--- src/rtl/mem_stage_ctrl_if.sv ---
// Bundle between the MEM-stage controller, the EX/MEM control bits and the data memory.
// The master side is the controller; the slave side is pipeline plus memory.
interface mem_stage_ctrl_if #(
  parameter int CNT_W = 16
);
  logic              mem_read_i;
  logic              mem_write_i;
  logic              dmem_ready_i;
  logic [31:0]       dmem_rdata_i;
  logic              dmem_req_o;
  logic              dmem_we_o;
  logic              stall_o;
  logic              wb_bubble_o;
  logic [31:0]       rdata_o;
  logic              timeout_o;
  logic [CNT_W-1:0]  stall_cnt_o;

  modport master (
    input  mem_read_i, mem_write_i, dmem_ready_i, dmem_rdata_i,
    output dmem_req_o, dmem_we_o, stall_o, wb_bubble_o, rdata_o, timeout_o, stall_cnt_o
  );

  modport slave (
    output mem_read_i, mem_write_i, dmem_ready_i, dmem_rdata_i,
    input  dmem_req_o, dmem_we_o, stall_o, wb_bubble_o, rdata_o, timeout_o, stall_cnt_o
  );
endinterface

--- src/rtl/mem_stage_ctrl.sv ---
// MEM-stage controller: freezes the pipeline around a data-memory access,
// aborts on a bounded wait, and counts stall cycles.
module mem_stage_ctrl #(
  parameter int TIMEOUT = 15,
  parameter int CNT_W   = 16
) (
  input  logic              clk,
  input  logic              rst,
  mem_stage_ctrl_if.master  bus
);

  typedef enum logic [2:0] {IDLE, REQ, WAIT, DONE, ERR} state_t;

  localparam logic [7:0] WAIT_LAST = 8'(TIMEOUT - 1);

  state_t            state;
  logic [7:0]        wait_cnt;
  logic [31:0]       rdata;
  logic              timeout;
  logic [CNT_W-1:0]  stall_cnt;

  logic access;
  logic ready;
  logic req;
  logic we;
  logic stall;
  logic bubble;

  assign access = bus.mem_read_i | bus.mem_write_i;
  assign ready  = bus.dmem_ready_i;

  // Outputs decode from state plus live inputs: the IDLE detect is Mealy and
  // everything must drop in the same cycle rst is high.
  always_comb begin
    req    = 1'b0;
    stall  = 1'b0;
    bubble = 1'b0;
    if (!rst) begin
      case (state)
        IDLE: begin
          stall  = access;
          bubble = access;
        end
        REQ, WAIT: begin
          req    = 1'b1;
          stall  = 1'b1;
          bubble = 1'b1;
        end
        ERR:     bubble = 1'b1;
        default: ;
      endcase
    end
    we = req & bus.mem_write_i;
  end

  always_ff @(posedge clk) begin
    if (rst) begin
      state     <= IDLE;
      wait_cnt  <= '0;
      rdata     <= '0;
      timeout   <= 1'b0;
      stall_cnt <= '0;
    end else begin
      if (stall && stall_cnt != '1)
        stall_cnt <= stall_cnt + CNT_W'(1);

      // A store wins over a simultaneous load, so no data is captured then.
      if (req && ready && bus.mem_read_i && !bus.mem_write_i)
        rdata <= bus.dmem_rdata_i;

      case (state)
        IDLE: if (access) state <= REQ;
        REQ: begin
          if (ready) begin
            state <= DONE;
          end else begin
            state    <= WAIT;
            wait_cnt <= '0;
          end
        end
        WAIT: begin
          if (ready) begin
            state <= DONE;
          end else if (wait_cnt == WAIT_LAST) begin
            state   <= ERR;
            timeout <= 1'b1;
          end else begin
            wait_cnt <= wait_cnt + 8'd1;
          end
        end
        DONE:    state <= IDLE;
        ERR:     state <= IDLE;
        default: state <= IDLE;
      endcase
    end
  end

  assign bus.dmem_req_o  = req;
  assign bus.dmem_we_o   = we;
  assign bus.stall_o     = stall;
  assign bus.wb_bubble_o = bubble;
  assign bus.rdata_o     = rdata;
  assign bus.timeout_o   = timeout;
  assign bus.stall_cnt_o = stall_cnt;

endmodule

--- src/flat_wrapper.sv ---
// flat-port wrapper written by rule: the top's interface ports become plain ports
module mem_stage_ctrl_flat 
#(
  parameter int TIMEOUT = 15,
  parameter int CNT_W   = 16
)
  (clk, rst, bus_mem_read_i, bus_mem_write_i, bus_dmem_ready_i, bus_dmem_rdata_i, bus_dmem_req_o, bus_dmem_we_o, bus_stall_o, bus_wb_bubble_o, bus_rdata_o, bus_timeout_o, bus_stall_cnt_o);
  mem_stage_ctrl_if #(.CNT_W(CNT_W)) bus_i ();
  input  logic clk;
  input  logic rst;
  input wire logic [$bits(bus_i.mem_read_i)-1:0] bus_mem_read_i;
  input wire logic [$bits(bus_i.mem_write_i)-1:0] bus_mem_write_i;
  input wire logic [$bits(bus_i.dmem_ready_i)-1:0] bus_dmem_ready_i;
  input wire logic [$bits(bus_i.dmem_rdata_i)-1:0] bus_dmem_rdata_i;
  output wire logic [$bits(bus_i.dmem_req_o)-1:0] bus_dmem_req_o;
  output wire logic [$bits(bus_i.dmem_we_o)-1:0] bus_dmem_we_o;
  output wire logic [$bits(bus_i.stall_o)-1:0] bus_stall_o;
  output wire logic [$bits(bus_i.wb_bubble_o)-1:0] bus_wb_bubble_o;
  output wire logic [$bits(bus_i.rdata_o)-1:0] bus_rdata_o;
  output wire logic [$bits(bus_i.timeout_o)-1:0] bus_timeout_o;
  output wire logic [$bits(bus_i.stall_cnt_o)-1:0] bus_stall_cnt_o;
  assign bus_i.mem_read_i = bus_mem_read_i;
  assign bus_i.mem_write_i = bus_mem_write_i;
  assign bus_i.dmem_ready_i = bus_dmem_ready_i;
  assign bus_i.dmem_rdata_i = bus_dmem_rdata_i;
  assign bus_dmem_req_o = bus_i.dmem_req_o;
  assign bus_dmem_we_o = bus_i.dmem_we_o;
  assign bus_stall_o = bus_i.stall_o;
  assign bus_wb_bubble_o = bus_i.wb_bubble_o;
  assign bus_rdata_o = bus_i.rdata_o;
  assign bus_timeout_o = bus_i.timeout_o;
  assign bus_stall_cnt_o = bus_i.stall_cnt_o;
  mem_stage_ctrl #(.TIMEOUT(TIMEOUT), .CNT_W(CNT_W)) u_core (.clk(clk), .rst(rst), .bus(bus_i));
endmodule
--- config.mk ---
export PLATFORM = ihp-sg13g2
export DESIGN_NAME = mem_stage_ctrl_flat
export DESIGN_NICKNAME = d
export VERILOG_FILES = /design/src/rtl/mem_stage_ctrl_if.sv /design/src/rtl/mem_stage_ctrl.sv /design/src/flat_wrapper.sv
export SDC_FILE = /design/constraint.sdc
export NUM_CORES = 1
export LEC_CHECK = 0
export ABC_CLOCK_PERIOD_IN_PS = 1400
export BUFFER_PORTS_ARGS = -buffer_cell sg13g2_buf_2
export CAP_MARGIN = 10
export CELL_PAD_IN_SITES_DETAIL_PLACEMENT = 0
export CELL_PAD_IN_SITES_GLOBAL_PLACEMENT = 1
export CORE_MARGIN = 20
export CORE_UTILIZATION = 37
export DETAILED_ROUTE_END_ITERATION = 12
export PLACE_DENSITY_LB_ADDON = 0.08
export SYNTH_ARGS = -nofsm -noshare
export SYNTH_HDL_FRONTEND = slang
export SYNTH_SLANG_ARGS = --single-unit
--- constraint.sdc ---
create_clock -name clk -period 1.4 [get_ports clk]
set_clock_uncertainty 0.05 [all_clocks]
set_input_delay 0.42 -clock clk [delete_from_list [all_inputs] [get_ports clk]]
set_output_delay 0.42 -clock clk [all_outputs]
set_load 0.02 [all_outputs]
### Word level (Yosys, flattened, before mapping)

Index checks and enable logic that the tools add are counted.

* flip-flop bits (word level): 60
* bits of input ports: 37
* output and inout bits: 53
* word-level logic and storage cells: 47

* add/subtract/negate cells: 2
* eq/ne operators: 10
* multiplexer cells: 15
* bitwise gates (word level): 3
* reduce and logical (&&, ||, !) cells: 12

Operator list (count)
* 8-bit two-way mux: 3
* 16-bit by 1-bit adder with 16-bit output, second input constant: 1
* 16-bit inequality test, second input constant: 1
* 8-bit case mux with 2 select lines: 1
* 3-bit two-way mux: 3
* 3-bit case mux with 3 select lines: 1
* 8-bit by 1-bit adder with 8-bit output, second input constant: 1
* 8-bit by 4-bit == test with 1-bit output, second input constant: 1
* 2-bit inequality test, second input constant: 3
* 1-bit two-way mux: 5
* 1-bit logical AND: 4
* 1-bit case mux with 2 select lines: 2
* 4-bit AND reduction: 1
* 3-bit by 1-bit == test with 1-bit output, second input constant: 1
* 3-bit by 2-bit == test with 1-bit output, second input constant: 1
* 3-bit == test, second input constant: 1
* 3-bit logical NOT: 1
* 3-bit by 2-bit inequality test with 1-bit output, second input constant: 1
* 3-bit AND reduction: 1
* 3-bit OR reduction: 1
* 2-bit by 1-bit inequality test with 1-bit output, second input constant: 1
* 2-bit AND reduction: 1
* 2-bit nonzero test: 1
* 2-bit OR reduction: 1
* other kinds (4): 4

### Logic depth before layout (Yosys ltp)

* depth in word-level cells: 7
* gate-level depth with buffers: 7
* mapped depth without buffers: 5

### Worst setup path after synthesis

No wires, ideal clock.

* path kind: input port to output port
* start: in bus_mem_read_i
* end: out bus_stall_o
* arrival time: 938 ps
* data required time: 930 ps
* slack: -8 ps
* stages: 5
* path through: or4_1 > nand3_1 > buf_4 > inv_1 > buf_4

* cells in the longest elaborated chain, start to end: 3

RTL lines
* start: declaration: RTL line flat_wrapper.sv:11 `input wire logic [$bits(bus_i.mem_read_i)-1:0] bus_mem_read_i;`
* 1-bit bitwise OR: RTL line mem_stage_ctrl.sv:29 `assign access = bus.mem_read_i | bus.mem_write_i;`
* 1-bit case mux with 2 select lines: RTL line mem_stage_ctrl.sv:39 `case (state)`
* 1-bit two-way mux: RTL line mem_stage_ctrl.sv:38 `if (!rst) begin`
* end: declaration: RTL line flat_wrapper.sv:17 `output wire logic [$bits(bus_i.stall_o)-1:0] bus_stall_o;`

No other way between the ends.

### Worst setup path after layout

* start: reg u_core.state[1]
* end: out bus_wb_bubble_o

* cells in the longest elaborated chain, start to end: 4

RTL lines
* start: declaration: RTL line mem_stage_ctrl.sv:16 `state_t state;`
* start signal: assignment: RTL line mem_stage_ctrl.sv:58 `state <= IDLE;`
* start signal: assignment: RTL line mem_stage_ctrl.sv:72 `IDLE: if (access) state <= REQ;`
* start signal: assignment: RTL line mem_stage_ctrl.sv:75 `state <= DONE;`
* 3-bit == test (tied with other cells): RTL line mem_stage_ctrl.sv:39
* 3-bit OR reduction (no line)
* 1-bit case mux with 2 select lines (*): RTL line mem_stage_ctrl.sv:39
* 1-bit two-way mux (*): RTL line mem_stage_ctrl.sv:38
* end: declaration: RTL line flat_wrapper.sv:18 `output wire logic [$bits(bus_i.wb_bubble_o)-1:0] bus_wb_bubble_o;`

Mark *: on every way between the ends. The rest lies on a longest branch, timed or not.

==> flow_metrics.env <==
export IMPL_cts_tree="done"
export IMPL_yosys_area_share_simple_pct=25.2
export IMPL_drt_iter0_markers=92
export IMPL_yosysWarnings=1
export IMPL_syn_area_per_cell_um2=16.4
export IMPL_route_detailed_drc=0
export IMPL_dieWidth_um=162
export IMPL_synth_top_area_cell="dfrbpq_1"
export IMPL_drv_fanout=1
export IMPL_violations="fanout limit, setup timing"
export IMPL_p_sw_share_pct=16.6
export IMPL_routed_wl_um=11600
export IMPL_critPathKind="reg2out"
export IMPL_final_antenna_net_count=0
export IMPL_synth_comb_area_leader="simple AND/OR/NAND/NOR gates"
export IMPL_critPathRequiredTime_ns=0.93
export IMPL_drive_gt1_share_pct=27.3
export IMPL_syn_cell_area_um2=5490
export IMPL_synth_top_area_share_pct=53.5
export IMPL_die_area_um2=26200
export IMPL_drv_slew=0
export IMPL_die_y_um=162
export IMPL_fin_crit_sh_pct=109
export IMPL_intPower_mw=3.39
export IMPL_antenna_found_initial=0
export IMPL_power_mw=4.07
export IMPL_status="complete, but fails checks"
export IMPL_setup_viol=4
export IMPL_coreArea_um2=14200
export IMPL_tightest_slew_ns=0.301
export IMPL_taps=0
export IMPL_wl_metal4_um=94
export IMPL_wl_metal2_um=6690
export IMPL_worst_slack_ns=-0.131
export IMPL_instances_no_fill=549
export IMPL_ff2ff_setup_slack_ns=0
export IMPL_fmax_mhz=653
export IMPL_end_kind="output pin"
export IMPL_grt_use_total_pct=6.16
export IMPL_rsz0062_at_grt="true"
export IMPL_grt_first_pass_wirelength_um=18000
export IMPL_cts_hold_buf=0
export IMPL_worstPathArrival_ns=1.06
export IMPL_finalNetCount=584
export IMPL_max_slew_margin_pct=88.0
export IMPL_synth_seq_area_share_pct=53.5
export IMPL_ys_ff_latch=60
export IMPL_p_switching_uw=676
export IMPL_clk_latency_ns=0.33
export IMPL_gp_congestion=0.512
export IMPL_place_hpwl_um=9150
export IMPL_ios=90
export IMPL_cts_sinks=60
export IMPL_synth_compound_gate_area_share_pct=11.6
export IMPL_fillers=832
export IMPL_wl_per_cell_um=21.1
export IMPL_pwr_share_seq_pct=58.5
export IMPL_first_global_vias=2797
export IMPL_place_ws_ns=-0.168
export IMPL_clk_pin_slew_ns=0.03
export IMPL_pwr_density_cell_nw_per_um2=519
export IMPL_synth_distinct_cells=27
export IMPL_fin_tns_setup_ns=-0.472
export IMPL_vias_per_cell=5.04
export IMPL_p_clk_share_pct=33.5
export IMPL_num_rows=31
export IMPL_synth_main_ff_cell="dfrbpq_1"
export IMPL_synth_mux_area_share_pct=1.32
export IMPL_min_path_type="in2reg"
export IMPL_dp_cells=515
export IMPL_cts_buffers=17
export IMPL_p_leak_nw=442
export IMPL_power_frac_comb_pct=8.0
export IMPL_ctsHtreeMaxLevel=4
export IMPL_critPathMaxFanout=3
export IMPL_grt_ovfl_total=0
export IMPL_maxCapViolCount=0
export IMPL_clockBufferDepth=2
export IMPL_start_util_pct=38.6
export IMPL_dr_wl_metal3_um=4820
export IMPL_peakVddDrop_uv=9000
export IMPL_grt_start_max_net_pins=17
export IMPL_root_buffer="buf_4"
export IMPL_dr_pass1_iters=6
export IMPL_synth_area_leaders="dfrbpq_1 (54%), nand2_1 (10%), o21ai_1 (6.4%)"
export IMPL_vias=2768
export IMPL_portBuffers=89
export IMPL_min_period_ns=1.53
export IMPL_antenna_cells=0
export IMPL_cp_start_kind="register"
export IMPL_synthXorXnorAreaFrac_pct=1.32
export IMPL_syn_inst=334
export IMPL_hold_viol_final=0
export IMPL_top_layer_used="Metal4"
export IMPL_area_growth_pct=42.7
[area by class of cell]
class / count / area, um2 / share of cell area (%)
Sequential cell: 60 / 2940 / 37.5
Multi-Input combinational cell: 236 / 2240 / 28.6
Timing Repair Buffer: 154 / 1700 / 21.6
Tie cell: 60 / 435 / 5.55
Clock buffer: 17 / 392 / 5.00
Inverter: 18 / 111 / 1.41
Clock inverter: 4 / 21.8 / 0.278
[layer usage]
layer | global-route usage [%] | up-vias
Metal1 | - | 1553
Metal2 | 16.2 | 1193
Metal3 | 9.30 | 22
Metal4 | 0 | 0
Metal5 | 0 | -
[per-stage QoR]
stage                     utilization (%)  hold WS (ns)  area, um2
after floorplan                         -         0.256       5930
after global placement               49.3         0.231       7020
after detailed placement             49.4         0.235       7030
after CTS                            53.1         0.182       7560
after global routing                 55.1         0.173       7840
final                                55.1         0.199       7840
[power groups by stage]
stage	logic, mW	registers (mW)	clock network [mW]
after floorplan	0.133	2.42	0
after global placement	0.262	2.41	0
after detailed placement	0.264	2.41	0
after CTS	0.293	2.38	1.40
after global routing	0.359	2.38	1.46
final	0.325	2.38	1.36
[cell usage in the layout, fill, tap and decap left out, types with 5 or more instances in the layout]
cell type	netlist	routed
nor3_1	9	9
dfrbpq_1	60	58
o21ai_1	39	39
nor2_1	23	21
nand4_1	7	7
buf_16	0	5
nand2_2	0	7
buf_2	0	97
a221oi_1	6	6
a21oi_1	15	15
xnor2_1	5	5
or2_1	6	6
nand2_1	79	72
and2_1	5	5
inv_1	18	21
nor4_2	2	6
buf_8	8	29
nand3_1	6	6
buf_1	9	39
nor4_1	11	7
tiehi	1	60
[flip-flops by register name, summed over array words and instances (netlist names)]
signal / flops
u_core.bus.stall_cnt_o: 16
u_core.bus.rdata_o: 32
u_core.wait_cnt: 8
u_core.bus.timeout_o: 1
u_core.state: 3
[logic make-up (layout without fill, tap and decap cells)]
kind of cell / count (synthesis) / in the layout
compound gates: 65 / 65
xor+xnor: 5 / 5
buf+inv: 37 / 193
flops: 60 / 60
mux: 4 / 4
other cells: 1 / 60
simple gates: 162 / 162
[timing repair]
action | 4_1_cts | 5_1_grt
pin swaps | 6 | 13
endpoints found under the setup margin | 4 | 26
setup buffers | 7 | 6
resized for setup | 10 | 31
[path summary, 6_finish.rpt]
check	from	to	cells past startpoint
max	u_core.state[1]$_SDFFE_PP0P_	bus_wb_bubble_o	5
min	bus_dmem_rdata_i[20]	u_core.bus.rdata_o[20]$_SDFFE_PP0P_	3
max reg2reg	u_core.state[1]$_SDFFE_PP0P_	u_core.bus.rdata_o[27]$_SDFFE_PP0P_	11
min reg2reg	u_core.bus.rdata_o[23]$_SDFFE_PP0P_	u_core.bus.rdata_o[23]$_SDFFE_PP0P_	2
[critical path, cell delays in order, from the launching register on]
cell,delay (ns)
dfrbpq_2,0.18
or4_1,0.22
nand2_2,0.05
a21o_1,0.11
o21ai_1,0.06
buf_2,0.11
[cells in the mapped netlist, types with 7 or more instances]
library cell,number
a21oi_1,15
buf_1,9
buf_8,8
dfrbpq_1,60
inv_1,18
nand2_1,79
nand4_1,7
nor2_1,23
nor3_1,9
nor4_1,11
o21ai_1,39
(Power assumes the default switching activity.)
